[src/rtl/bitcol_weight_sequencer.sv]
// Bit-column weight sequencer: turns a group of signed weights into one MAC
// control word per non-zero bit column, lowest column first.
module bitcol_weight_sequencer #(
  parameter int DATA_WIDTH    = 8,
  parameter int VEC_LENGTH    = 8,
  parameter int MUX_SEL_WIDTH = $clog2(VEC_LENGTH),
  parameter int SUM_ACT_WIDTH = $clog2(VEC_LENGTH) + DATA_WIDTH
) (
  input  logic                                         clk,
  input  logic                                         reset,
  input  logic                                         in_valid,
  output logic                                         in_ready,
  input  logic [VEC_LENGTH-1:0][DATA_WIDTH-1:0]        w_in,
  input  logic [SUM_ACT_WIDTH-1:0]                     sum_act_in,
  output logic                                         out_valid,
  input  logic                                         out_ready,
  output logic                                         en,
  output logic                                         load_accum,
  output logic                                         last,
  output logic [VEC_LENGTH/2-1:0][MUX_SEL_WIDTH-1:0]   act_sel,
  output logic [VEC_LENGTH/2-1:0]                      act_val,
  output logic [SUM_ACT_WIDTH-1:0]                     sum_act,
  output logic [2:0]                                   mul_const,
  output logic                                         is_shift_mul,
  output logic [2:0]                                   column_idx,
  output logic                                         is_msb,
  output logic                                         is_skip_zero
);

  localparam int LANES  = VEC_LENGTH / 2;
  localparam int LANE_W = $clog2(LANES);
  localparam int COL_W  = $clog2(DATA_WIDTH);
  localparam int POP_W  = $clog2(VEC_LENGTH + 1);

  typedef enum logic {
    S_IDLE,
    S_ISSUE
  } state_t;

  state_t                                     r_state;
  state_t                                     w_state_next;
  logic [DATA_WIDTH-1:0][VEC_LENGTH-1:0]      r_cols;
  logic [DATA_WIDTH-1:0][VEC_LENGTH-1:0]      w_cols_in;
  logic [DATA_WIDTH-1:0]                      r_remain;
  logic [DATA_WIDTH-1:0]                      w_remain_in;
  logic [DATA_WIDTH-1:0]                      w_remain_next;
  logic [DATA_WIDTH-1:0]                      w_cur_onehot;
  logic                                       r_first;
  logic [SUM_ACT_WIDTH-1:0]                   r_sum;
  logic [COL_W-1:0]                           w_col;
  logic [VEC_LENGTH-1:0]                      w_mask;
  logic [VEC_LENGTH-1:0]                      w_target;
  logic [POP_W-1:0]                           w_pop;
  logic [LANE_W:0]                            w_n;
  logic [LANES-1:0][MUX_SEL_WIDTH-1:0]        w_sel;
  logic [LANES-1:0]                           w_val;
  logic                                       w_skip;
  logic                                       w_last;
  logic                                       w_accept;

  // Transpose the incoming weights into column masks and flag non-empty columns.
  always_comb begin
    w_cols_in   = '0;
    w_remain_in = '0;
    for (int c = 0; c < DATA_WIDTH; c++) begin
      for (int k = 0; k < VEC_LENGTH; k++) begin
        w_cols_in[c][k] = w_in[k][c];
      end
      w_remain_in[c] = |w_cols_in[c];
    end
  end

  // Lowest remaining column wins; an empty mask falls back to column 0 (null word).
  always_comb begin
    w_col        = '0;
    w_cur_onehot = '0;
    for (int c = DATA_WIDTH - 1; c >= 0; c--) begin
      if (r_remain[c]) begin
        w_col           = COL_W'(c);
        w_cur_onehot    = '0;
        w_cur_onehot[c] = 1'b1;
      end
    end
    w_remain_next = r_remain & ~w_cur_onehot;
    w_last        = (w_remain_next == '0);
    w_mask        = r_cols[w_col];
  end

  always_comb begin
    w_pop = '0;
    for (int k = 0; k < VEC_LENGTH; k++) begin
      w_pop = w_pop + POP_W'(w_mask[k]);
    end
    w_skip   = (w_pop <= POP_W'(LANES));
    w_target = w_skip ? w_mask : ~w_mask;
    w_sel    = '0;
    w_val    = '0;
    w_n      = '0;
    for (int k = 0; k < VEC_LENGTH; k++) begin
      if (w_target[k] && (int'(w_n) < LANES)) begin
        w_sel[w_n[LANE_W-1:0]] = MUX_SEL_WIDTH'(k - int'(w_n));
        w_val[w_n[LANE_W-1:0]] = 1'b1;
        w_n                    = w_n + 1'b1;
      end
    end
  end

  // A new group may land in the same cycle the final word is consumed.
  always_comb begin
    w_state_next = r_state;
    in_ready     = 1'b0;
    out_valid    = 1'b0;
    case (r_state)
      S_IDLE: in_ready = 1'b1;
      S_ISSUE: begin
        out_valid = 1'b1;
        in_ready  = out_ready & w_last;
        if (out_ready && w_last) begin
          w_state_next = S_IDLE;
        end
      end
      default: w_state_next = S_IDLE;
    endcase
    w_accept = in_valid & in_ready;
    if (w_accept) begin
      w_state_next = S_ISSUE;
    end
  end

  always_ff @(posedge clk) begin
    if (reset) begin
      r_state  <= S_IDLE;
      r_cols   <= '0;
      r_remain <= '0;
      r_first  <= 1'b0;
      r_sum    <= '0;
    end else begin
      r_state <= w_state_next;
      if (w_accept) begin
        r_cols   <= w_cols_in;
        r_remain <= w_remain_in;
        r_first  <= 1'b1;
        r_sum    <= sum_act_in;
      end else if (out_valid && out_ready) begin
        r_remain <= w_remain_next;
        r_first  <= 1'b0;
      end
    end
  end

  assign en           = out_valid & out_ready;
  assign load_accum   = out_valid & r_first;
  assign last         = out_valid & w_last;
  assign act_sel      = out_valid ? w_sel : '0;
  assign act_val      = out_valid ? w_val : '0;
  assign column_idx   = out_valid ? 3'(w_col) : 3'd0;
  assign is_msb       = out_valid & (w_col == COL_W'(DATA_WIDTH - 1));
  assign is_skip_zero = out_valid & w_skip;
  assign sum_act      = r_sum;
  assign mul_const    = 3'd0;
  assign is_shift_mul = 1'b0;

endmodule

[config.mk]
export PLATFORM = asap7
export DESIGN_NAME = bitcol_weight_sequencer
export DESIGN_NICKNAME = d
export VERILOG_FILES = /design/src/rtl/bitcol_weight_sequencer.sv
export SDC_FILE = /design/constraint.sdc
export NUM_CORES = 1
export LEC_CHECK = 0
export BUFFER_PORTS_ARGS = -buffer_cell BUFx2_ASAP7_75t_R
export CORE_AREA = 1 1 12.8 13
export CORNER = BC
export CTS_CLUSTER_DIAMETER = 10
export CTS_CLUSTER_SIZE = 16
export DETAILED_ROUTE_END_ITERATION = 8
export DIE_AREA = 0 0 13.8 14
export PLACE_DENSITY = 0.85
export SKIP_CTS_REPAIR_TIMING = 1
export SKIP_LAST_GASP = 1
export SYNTH_ARGS = -nofsm -noshare
export SYNTH_HDL_FRONTEND = slang
export SYNTH_SLANG_ARGS = --single-unit
export TNS_END_PERCENT = 1
[constraint.sdc]
# times in ps, capacitances in fF
create_clock -name clk -period 1180 [get_ports clk]
set_input_delay 59 -clock clk [delete_from_list [all_inputs] [get_ports clk]]
set_output_delay 59 -clock clk [all_outputs]
set_load 1 [all_outputs]
[asap7_excerpts/config.mk]
# From asap7/config.mk (excerpt)
# A value set with ?= is a default, which the design's own settings replace.
export DONT_USE_CELLS          = *x1p*_ASAP7* *xp*_ASAP7*
export DONT_USE_CELLS          += SDF* ICG*
export MIN_ROUTING_LAYER       ?= M2
export MIN_CLK_ROUTING_LAYER   ?= M4
export MAX_ROUTING_LAYER       ?= M7
[asap7_excerpts/tech.lef]
# From asap7/lef/asap7_tech_1x_201209.lef (excerpt)
LAYER M2
  TYPE ROUTING ;
  DIRECTION HORIZONTAL ;
  WIDTH 0.018 ;
  PITCH 0.045 0.036 ;
END M2
LAYER M3
  TYPE ROUTING ;
  DIRECTION VERTICAL ;
  PITCH 0.036 ;
  WIDTH 0.018 ;
END M3
LAYER M4
  TYPE ROUTING ;
  DIRECTION HORIZONTAL ;
  PITCH 0.048 ;
  WIDTH 0.024 ;
END M4
LAYER M5
  TYPE ROUTING ;
  DIRECTION VERTICAL ;
  PITCH 0.048 ;
  WIDTH 0.024 ;
END M5
LAYER M6
  TYPE ROUTING ;
  DIRECTION HORIZONTAL ;
  PITCH 0.064 ;
  WIDTH 0.032 ;
END M6
LAYER M7
  TYPE ROUTING ;
  DIRECTION VERTICAL ;
  PITCH 0.064 ;
  WIDTH 0.032 ;
  TYPE ROUTING ;
  DIRECTION VERTICAL ;
END M7
# From asap7/lef/asap7sc7p5t_28_R_1x_220121a.lef (excerpt)
SITE asap7sc7p5t
  CLASS CORE ;
  SIZE 0.054 BY 0.270 ;
END asap7sc7p5t
[asap7_excerpts/setRC.tcl]
# From asap7/setRC.tcl (excerpt)
# kohm/um and fF/um, for estimates until the routed wires are extracted.
set_layer_rc -layer M2 -resistance 4.62311E-02 -capacitance 1.84542E-01
set_layer_rc -layer M3 -resistance 3.63251E-02 -capacitance 1.53955E-01
set_layer_rc -layer M4 -resistance 2.03083E-02 -capacitance 1.89434E-01
set_layer_rc -layer M5 -resistance 1.93005E-02 -capacitance 1.71593E-01
set_layer_rc -layer M6 -resistance 1.18619E-02 -capacitance 1.76146E-01
set_layer_rc -layer M7 -resistance 1.25311E-02 -capacitance 1.47030E-01
set_wire_rc -signal -resistance 3.23151E-02 -capacitance 1.73323E-01
set_wire_rc -clock -resistance 5.13971E-02 -capacitance 1.44549E-01
[asap7_excerpts/cells.lib]
/* Parts of the Liberty data used for synthesis and timing (excerpt, values as in the source).
   Cells: for some kinds of gate, the type with the most instances after synthesis. It also covers
   part of the worst setup path after synthesis. Delay tables are given for some arcs of that path.
   The other tables are samples, cut to their first index points. Units and nominal conditions, the
   same in each file, are given once. Other cells, attributes and tables are omitted. */
/* asap7/lib/NLDM/asap7sc7p5t_AO_RVT_FF_nldm_211120.lib.gz */
library (asap7sc7p5t_AO_RVT_FF_nldm_211120) {
  delay_model : table_lookup;
  capacitive_load_unit (1,ff);
  leakage_power_unit : "1pW";
  time_unit : "1ps";
  voltage_unit : "1V";
  nom_temperature : 0;
  nom_voltage : 0.77;
  operating_conditions (PVT_0P77V_0C) {
    process : 1;
    temperature : 0;
    voltage : 0.77;
  }
  cell (AO21x1_ASAP7_75t_R) {
    area : 0.08748;
    leakage_power () {
      value : 82.0151;
    }
    pin (Y) {
      direction : output;
      function : "(A1 * A2) + (B)";
      max_capacitance : 46.08;
    }
    pin (A1) {
      direction : input;
      capacitance : 0.620008;
    }
    pin (A2) {
      direction : input;
      capacitance : 0.634173;
    }
    pin (B) {
      direction : input;
      capacitance : 0.634463;
    }
  }
}
/* asap7/lib/NLDM/asap7sc7p5t_INVBUF_RVT_FF_nldm_220122.lib.gz */
library (asap7sc7p5t_INVBUF_RVT_FF_nldm_211120) {
  lu_table_template (delay_template_7x7_x1) {
    variable_1 : input_net_transition;
    variable_2 : total_output_net_capacitance;
  }
  cell (BUFx2_ASAP7_75t_R) {
    area : 0.0729;
    leakage_power () {
      value : 86.9786;
    }
    pin (Y) {
      direction : output;
      function : "A";
      max_capacitance : 92.16;
    }
    pin (A) {
      direction : input;
      capacitance : 0.577042;
    }
  }
  cell (INVx3_ASAP7_75t_R) {
    area : 0.0729;
    pin (Y) {
      direction : output;
      function : "!A";
      max_capacitance : 92.16;
      timing () {
        related_pin : "A";
        timing_sense : negative_unate;
        timing_type : combinational;
        cell_rise (delay_template_7x7_x1) {
          index_1 ("5, 10, 20, 40, 80, 160, 320");
          index_2 ("1.44, 2.88, 5.76, 11.52, 23.04, 46.08, 92.16");
          values ( \
            "4.33433, 5.65107, 8.23892, 13.3623, 23.5217, 43.7981, 84.3737", \
            "5.52383, 7.24391, 9.95335, 15.153, 25.1597, 45.4934, 86.1484", \
            "7.22276, 9.47072, 13.0249, 18.538, 28.7518, 48.9035, 89.4119", \
            "9.57215, 12.661, 17.4437, 24.6843, 35.7871, 55.9873, 96.3347", \
            "12.9264, 17.0005, 23.4641, 32.9358, 47.7739, 70.1984, 110.854", \
            "17.9092, 23.2924, 31.8372, 44.9038, 64.3855, 94.2093, 139.247", \
            "25.3584, 32.4478, 43.6872, 61.1956, 87.5443, 127.245, 186.824" \
          );
        }
      }
    }
    pin (A) {
      direction : input;
      capacitance : 1.95945;
    }
  }
}
/* asap7/lib/NLDM/asap7sc7p5t_OA_RVT_FF_nldm_211120.lib.gz */
library (asap7sc7p5t_OA_RVT_FF_nldm_211120) {
  power_lut_template (power_template_7x7_x1) {
    variable_1 : input_transition_time;
    variable_2 : total_output_net_capacitance;
  }
  cell (OA211x2_ASAP7_75t_R) {
    area : 0.11664;
    leakage_power () {
      value : 109.87;
    }
    pin (Y) {
      direction : output;
      function : "(A1 * B * C) + (A2 * B * C)";
      max_capacitance : 92.16;
      internal_power () {
        related_pin : "C";
        when : "(!A1 * A2 * B)";
        rise_power (power_template_7x7_x1) {
          index_1 ("5, 10, 20");
          index_2 ("1.44, 2.88, 5.76");
          values ( \
            "0.241871, 0.248194, 0.257926", \
            "0.239628, 0.245737, 0.255553", \
            "0.236844, 0.242005, 0.245015" \
          );
        }
      }
    }
    pin (A1) {
      direction : input;
      capacitance : 0.541166;
    }
    pin (A2) {
      direction : input;
      capacitance : 0.570419;
    }
    pin (B) {
      direction : input;
      capacitance : 0.437017;
    }
    pin (C) {
      direction : input;
      capacitance : 0.447261;
    }
  }
}
/* asap7/lib/NLDM/asap7sc7p5t_SIMPLE_RVT_FF_nldm_211120.lib.gz */
library (asap7sc7p5t_SIMPLE_RVT_FF_nldm_250407) {
  lu_table_template (delay_template_7x7) {
    variable_1 : input_net_transition;
    variable_2 : total_output_net_capacitance;
  }
  cell (AND2x4_ASAP7_75t_R) {
    area : 0.1458;
    pin (Y) {
      direction : output;
      function : "(A * B)";
      max_capacitance : 184.32;
      timing () {
        related_pin : "B";
        timing_sense : positive_unate;
        timing_type : combinational;
        cell_fall (delay_template_7x7) {
          index_1 ("5, 10, 20, 40, 80, 160, 320");
          index_2 ("2.88, 5.76, 11.52, 23.04, 46.08, 92.16, 184.32");
          values ( \
            "13.4097, 15.6306, 19.4285, 26.3921, 39.9107, 66.7914, 120.504", \
            "15.0591, 17.2763, 21.0805, 28.056, 41.5883, 68.4676, 122.182", \
            "18.1853, 20.4022, 24.2237, 31.2055, 44.7275, 71.606, 125.311", \
            "22.8465, 25.1844, 29.1194, 36.151, 49.6807, 76.5876, 130.276", \
            "29.4255, 31.9446, 36.0334, 43.1891, 56.745, 83.6354, 137.277", \
            "38.9114, 41.6978, 46.0951, 53.4062, 66.9431, 93.8218, 147.538", \
            "52.9285, 56.0654, 60.989, 68.76, 82.4156, 109.209, 162.919" \
          );
        }
      }
    }
    pin (A) {
      direction : input;
      capacitance : 1.12829;
    }
    pin (B) {
      direction : input;
      capacitance : 1.0873;
    }
  }
  cell (NAND2x1_ASAP7_75t_R) {
    area : 0.08748;
    cell_leakage_power : 73.0228;
    leakage_power () {
      value : 73.0228;
    }
    pin (Y) {
      direction : output;
      function : "(!A) + (!B)";
      max_capacitance : 46.08;
    }
    pin (A) {
      direction : input;
      capacitance : 1.07898;
    }
    pin (B) {
      direction : input;
      capacitance : 1.08055;
    }
  }
  cell (NOR2x2_ASAP7_75t_R) {
    area : 0.1458;
    pin (Y) {
      direction : output;
      function : "(!A * !B)";
      max_capacitance : 92.16;
      timing () {
        related_pin : "A";
        timing_sense : negative_unate;
        timing_type : combinational;
        cell_fall (delay_template_7x7) {
          index_1 ("5, 10, 20, 40, 80, 160, 320");
          index_2 ("1.44, 2.88, 5.76, 11.52, 23.04, 46.08, 92.16");
          values ( \
            "6.93264, 8.73211, 12.1946, 18.9811, 32.4361, 59.2911, 112.931", \
            "8.44666, 10.2645, 13.7471, 20.5541, 34.041, 60.8854, 114.546", \
            "10.7156, 13.02, 16.8879, 23.7455, 37.2477, 64.1424, 117.774", \
            "13.7775, 16.8085, 21.8272, 29.9906, 43.7167, 70.5953, 124.258", \
            "17.9366, 21.8517, 28.4557, 39.1611, 55.9979, 83.5882, 137.283", \
            "23.6692, 28.6913, 37.2894, 51.4539, 73.5418, 107.884, 163.325", \
            "31.7071, 38.2692, 49.5177, 67.7089, 96.9505, 142.348, 211.687" \
          );
        }
      }
    }
    pin (A) {
      direction : input;
      capacitance : 2.10831;
    }
    pin (B) {
      direction : input;
      capacitance : 2.22658;
    }
  }
}
/* asap7/lib/NLDM/asap7sc7p5t_SEQ_RVT_FF_nldm_220123.lib */
library (asap7sc7p5t_SEQ_RVT_FF_nldm_220123) {
  power_lut_template (passive_power_template_7x1) {
    variable_1 : input_transition_time;
  }
  cell (DFFHQNx1_ASAP7_75t_R) {
    area : 0.2916;
    leakage_power () {
      value : 150.698;
    }
    pin (QN) {
      direction : output;
      function : "IQN";
      max_capacitance : 46.08;
    }
    pin (CLK) {
      direction : input;
      capacitance : 0.52201;
      internal_power () {
        when : "(!D * !QN)";
        fall_power (passive_power_template_7x1) {
          index_1 ("5, 10");
          values ( \
            "0.729938, 0.724046" \
          );
        }
      }
    }
    pin (D) {
      direction : input;
      capacitance : 0.62135;
    }
    ff (IQN,IQNN) {
      clocked_on : "CLK";
      next_state : "!D";
    }
  }
}
# The excerpt's cells in the synthesized netlist
[synth_cells_by_type] cell_type="OA211x2" count=92 total_area_um2=10.731
[synth_cells_by_type] cell_type="DFFHQNx1" count=85 total_area_um2=24.786
[synth_cells_by_type] cell_type="NAND2x1" count=78 total_area_um2=6.823
[synth_cells_by_type] cell_type="AO21x1" count=65 total_area_um2=5.686
[synth_cells_by_type] cell_type="BUFx2" count=43 total_area_um2=3.135
[synth_cells_by_type] cell_type="AND2x4" count=2 total_area_um2=0.292
[synth_cells_by_type] cell_type="NOR2x2" count=1 total_area_um2=0.146
[synth_cells_by_type] cell_type="INVx3" count=1 total_area_um2=0.073
[synth_cells_by_type] cell_type="other types (38)" count=304 total_area_um2=32.397
[synth_cells_by_type] cell_type="all cells" count=671 total_area_um2=84.068

# Cell delays on the worst setup path before layout
# No wires, ideal clock.
[synth_path_start] path_type="register -> output" launch_clk_at_ps=0.0
[synth_path_arcs] cell_type="DFFHQNx1" pins="CLK -> QN" edge_in_out="rise -> fall" input_transition_ps=0.0 output_load_fF=5.82 cell_delay_ps=49.0
[synth_path_arcs] cell_type="AND2x4" pins="B -> Y" edge_in_out="fall -> fall" input_transition_ps=38.5 output_load_fF=5.95 cell_delay_ps=24.9
[synth_path_arcs] cell_type="AO21x1" pins="A2 -> Y" edge_in_out="fall -> fall" input_transition_ps=11.7 output_load_fF=3.04 cell_delay_ps=21.7
[synth_path_arcs] cell_type="BUFx3" pins="A -> Y" edge_in_out="fall -> fall" input_transition_ps=18.0 output_load_fF=6.28 cell_delay_ps=21.0
[synth_path_arcs] cell_type="BUFx2" pins="A -> Y" edge_in_out="fall -> fall" input_transition_ps=13.8 output_load_fF=6.34 cell_delay_ps=22.9
[synth_path_arcs] cell_type="AND3x1" pins="C -> Y" edge_in_out="fall -> fall" input_transition_ps=18.7 output_load_fF=0.63 cell_delay_ps=15.4
[synth_path_arcs] cell_type="AO21x1" pins="B -> Y" edge_in_out="fall -> fall" input_transition_ps=6.1 output_load_fF=0.57 cell_delay_ps=14.8
[synth_path_arcs] cell_type="OA211x2" pins="A2 -> Y" edge_in_out="fall -> fall" input_transition_ps=7.2 output_load_fF=1.10 cell_delay_ps=22.2
[synth_path_arcs] cell_type="NOR2x1" pins="B -> Y" edge_in_out="fall -> rise" input_transition_ps=10.4 output_load_fF=1.70 cell_delay_ps=10.2
[synth_path_arcs] cell_type="INVx1" pins="A -> Y" edge_in_out="rise -> fall" input_transition_ps=14.1 output_load_fF=3.12 cell_delay_ps=13.2
[synth_path_arcs] cell_type="FAx1" pins="A -> SN" edge_in_out="fall -> fall" input_transition_ps=18.0 output_load_fF=2.04 cell_delay_ps=46.8
[synth_path_arcs] cell_type="FAx1" pins="A -> CON" edge_in_out="fall -> rise" input_transition_ps=37.2 output_load_fF=4.68 cell_delay_ps=42.7
[synth_path_arcs] cell_type="[3 not listed]"
[synth_path_arcs] cell_type="AND5x1" pins="E -> Y" edge_in_out="rise -> rise" input_transition_ps=16.7 output_load_fF=0.94 cell_delay_ps=31.3
[synth_path_arcs] cell_type="AO211x2" pins="C -> Y" edge_in_out="rise -> rise" input_transition_ps=14.2 output_load_fF=3.20 cell_delay_ps=21.6
[synth_path_arcs] cell_type="NOR2x2" pins="A -> Y" edge_in_out="rise -> fall" input_transition_ps=14.7 output_load_fF=5.76 cell_delay_ps=15.2
[synth_path_arcs] cell_type="XNOR2x2" pins="B -> Y" edge_in_out="fall -> rise" input_transition_ps=19.8 output_load_fF=1.62 cell_delay_ps=24.6
[synth_path_arcs] cell_type="XNOR2x2" pins="B -> Y" edge_in_out="rise -> fall" input_transition_ps=9.6 output_load_fF=5.82 cell_delay_ps=32.6
[synth_path_arcs] cell_type="INVx3" pins="A -> Y" edge_in_out="fall -> rise" input_transition_ps=19.3 output_load_fF=7.53 cell_delay_ps=14.5
[synth_path_arcs] cell_type="FAx1" pins="B -> CON" edge_in_out="rise -> fall" input_transition_ps=19.2 output_load_fF=3.72 cell_delay_ps=28.7
[synth_path_arcs] cell_type="FAx1" pins="CON -> SN" edge_in_out="fall -> rise" input_transition_ps=45.3 output_load_fF=1.25 cell_delay_ps=20.7
[synth_path_arcs] cell_type="AND2x2" pins="A -> Y" edge_in_out="rise -> rise" input_transition_ps=36.2 output_load_fF=4.45 cell_delay_ps=24.4
[synth_path_arcs] cell_type="NAND3x1" pins="C -> Y" edge_in_out="rise -> fall" input_transition_ps=17.6 output_load_fF=1.67 cell_delay_ps=10.5
[synth_path_arcs] cell_type="OA211x2" pins="B -> Y" edge_in_out="fall -> fall" input_transition_ps=21.3 output_load_fF=1.10 cell_delay_ps=30.1
[synth_path_arcs] cell_type="NOR2x1" pins="B -> Y" edge_in_out="fall -> rise" input_transition_ps=10.4 output_load_fF=1.00 cell_delay_ps=8.2
[synth_path_end] arrival_time_ps=646.5 t_required_ps=1121.0 path_slack_ps=474.5

==> results.md <==
- Area contributors post-synth: DFFHQNx1 29%, OA211x2 13%, NAND2x1 8.1%
- Largest family of logic cells by synthesized area: compound AO/OA/AOI/OAI gates
- Core area: 139.9 sq um
- CTS Buffer Depth: 2
- Area leader, netlist: DFFHQNx1
- CP top delay family: adder cells
- R2r setup slk: 674 ps
- Filler Cell Count: 707
- Crit path capture: act_sel[4]
- Sum of negative setup slack: 0 ps
- Final global-route overflow total: 0
- Worst Setup Start Kind: flip-flop
- Simple-gate area share of the yosys netlist: 23.52%
- Latest clock arrival within the worst-skew pair: 48 ps
- Share of post-route cells with drive strength above 1: 45.32%
- #FFs+latches synth: 85
- Yosys top cell area share: 29.48%
- Netlist Area Pre-Place: 84.07 sq um
- Worst hold path class: in2reg
- Nets@finish: 825
- Max H-tree Level: 3
- GPL Wtd Cong: 0.6218
- Outcome: completed
- Largest net degree at the start of global routing: 72
- Initial Utilization: 60.11%
- Worst-case reg-to-reg path depth: 9
- Iter 0 DRT Violations: 156
- Crit path launch: r_remain[7]$_SDFFE_PP0P_
- Rel. slew slack: 16.51%
- Std-Cell Rows: 44
- Post-route clock period utilization: 76.16%
- Final Max Tran Viols: 0
- Post-route cell area: 92.80 sq um
- Synth Instances: 671
- CTS sink count: 85
- CTS tree: done
- Arr. time, crit path: 840 ps
- Post-synth cell types: 46
- Drt pass-1 iters: 4
- Total CTS buffers: 9
- Die Footprint: 193.2 sq um
- Unrepaired setup endpoints after global routing: no
- Most numerous cell in the Yosys netlist: OA211x2
- WP depth: 22
- CP max stage cell: FAx1
- Sequential fraction of the synthesis area: 29.48%
- Die Ht: 14 microns
- Worst path most repeated cell: AO21x1
- Critical path class: reg2out
- Final setup fails: 0
- CTS root buf: BUFx4
- RR Endpoint: r_cols[58]$_SDFFE_PP0P_
- # IOs: 120
- Synth top cells by count: 92 x OA211x2, 85 x DFFHQNx1, 78 x NAND2x1
- Die W: 13.80 microns
- Vias in the first global route: 6232
- Mean Syn Cell Area: 0.1253 sq um
- Diode count: 0
- Placed inst area: 90.29 sq um
- Xor/xnor share of the synthesized area: 2.116%
- Ys async rst share: 0%
- Top FF cell, synth: DFFHQNx1
- Remaining antenna violation count: 0
- First-pass GRT wire length: 2964 microns
- Worst stage delay on the critical path: 87 ps
- Worst r2r src: r_remain[1]$_SDFFE_PP0P_
- Drt drc: 0
- Routed WL per cell: 2.230 microns
- Compound-Gate Fraction of Synth Area: 35.08%
- Clock Skew: 3.153 ps
- DRT Wirelength: 1864 microns
- Hold Fails Final Rpt: 0
- Max_cap viols: 0
- IO Port Bufs: 115
- Vias: 6652
- Synth Warn #: 1
- Worst setup EP type: output port
- Crit path buf inv count: 3
- Min Tclk post-route: 898.7 ps
- HPWL Detailed: 1439 microns
- Worst Path Max Fanout: 22
- CP required: 1121 ps
- Area grow syn2layout: 10.39%
- Critical-path cell list: NAND2x2 -> AO21x1 -> NAND2x1 -> AO21x1 -> OA211x2 -> AO21x1 -> FAx1 -> FAx1 -> INVx1 -> AO21x1 -> AND5x1 -> AO211x2 -> NOR2x2 -> XNOR2x2 -> XNOR2x2 -> INVx3 -> FAx1 -> AND2x2 -> NAND3x1 -> OA211x2 -> NOR2x1 -> BUFx2
- Worst-Margin Slew: 267.2 ps
- F_max: 1113 MHz
- Clock-pin transition on the worst setup and hold timing paths: 20 ps
- Total track usage: 11.68%
- Vias per inst: 7.957
- Post-synthesis adder-cell area fraction: 1.821%
## layout by cell type, fill, tap and decap left out, drive strengths merged, types with 20 or more instances in the layout
cell	count
BUF	131
OA211	92
DFFHQN	85
NAND2	82
AO21	65
OA21	40
INV	37
AND3	30
AND2	27
OR3	23
NOR2	20
## routing by layer
layer | wire length (microns) | vias to the layer above | GRT usage [%]
M3 | 936 | 447 | 24.49
M5 | 81 | 0 | 3.468
M1 | - | 2557 | -
M6 | 0 | 0 | 0
M4 | 186 | 87 | 3.049
M2 | 661 | 3561 | 25.54
M7 | 0 | - | 0
## layout make-up
| type | count | area, sq um | area share (%) |
|---|---|---|---|
| Inverter | 35 | 1.575 | 1.697 |
| Clock buffer | 14 | 2.333 | 2.514 |
| Sequential cell | 85 | 24.79 | 26.71 |
| Multi-Input combinational cell | 491 | 52.63 | 56.72 |
| Tap cell | 88 | 2.566 | 2.765 |
| Clock inverter | 2 | 0.1750 | 0.1885 |
| Timing Repair Buffer | 117 | 8.558 | 9.222 |
| Tie cell | 4 | 0.1750 | 0.1885 |
## worst reg2reg max path, delay by kind of cell (launching register included)
| family | cells | stage delay (ps) |
|---|---|---|
| compound gates | 2 | 79 |
| fa+ha+maj | 1 | 20 |
| buf+inv | 1 | 118 |
| flops | 1 | 67 |
| simple gates | 5 | 214 |
## worst min-delay path by stage
stage | startpoint | to | slack (ps) | cells after the start
3_3_place_gp | r_first$_SDFFE_PP0P_ | r_first$_SDFFE_PP0P_ | 55 | 2
5_1_grt | reset | r_state$_SDFF_PP0_ | 14 | 2
3_5_place_dp | r_first$_SDFFE_PP0P_ | r_first$_SDFFE_PP0P_ | 55 | 2
6_report | reset | r_state$_SDFF_PP0_ | 15 | 2
4_1_cts | reset | r_state$_SDFF_PP0_ | 14 | 2
2_1_floorplan | r_first$_SDFFE_PP0P_ | r_first$_SDFFE_PP0P_ | 53 | 2
## kinds of logic (layout without fill, tap and decap cells)
family,after synthesis,count (layout)
compound gates,258,258
xor+xnor,11,11
fa+ha+maj,10,10
buf+inv,94,168
flops,85,85
other cells,1,4
simple gates,212,212
## flip-flops by register name, indices dropped and copies added, names as in the netlist
name      flops
sum_act      11
r_state       1
r_first       1
r_remain      8
r_cols       64
## metrics by stage
stage | hold WS [ps] | utilization (%) | setup WS [ps] | cells
2_1_floorplan | 52.84 | - | 474.5 | 674
3_3_place_gp | 54.61 | 64.56 | 367.8 | 820
3_5_place_dp | 55.05 | 64.56 | 344.7 | 820
4_1_cts | 14.42 | 66.36 | 290.9 | 836
5_1_grt | 13.76 | 66.36 | 250.5 | 836
6_report | 14.92 | 66.36 | 281.3 | 836
Power is left out: the tool's default activity adds up to more than one toggle a clock period on the data nets, which glitch-free logic cannot reach.
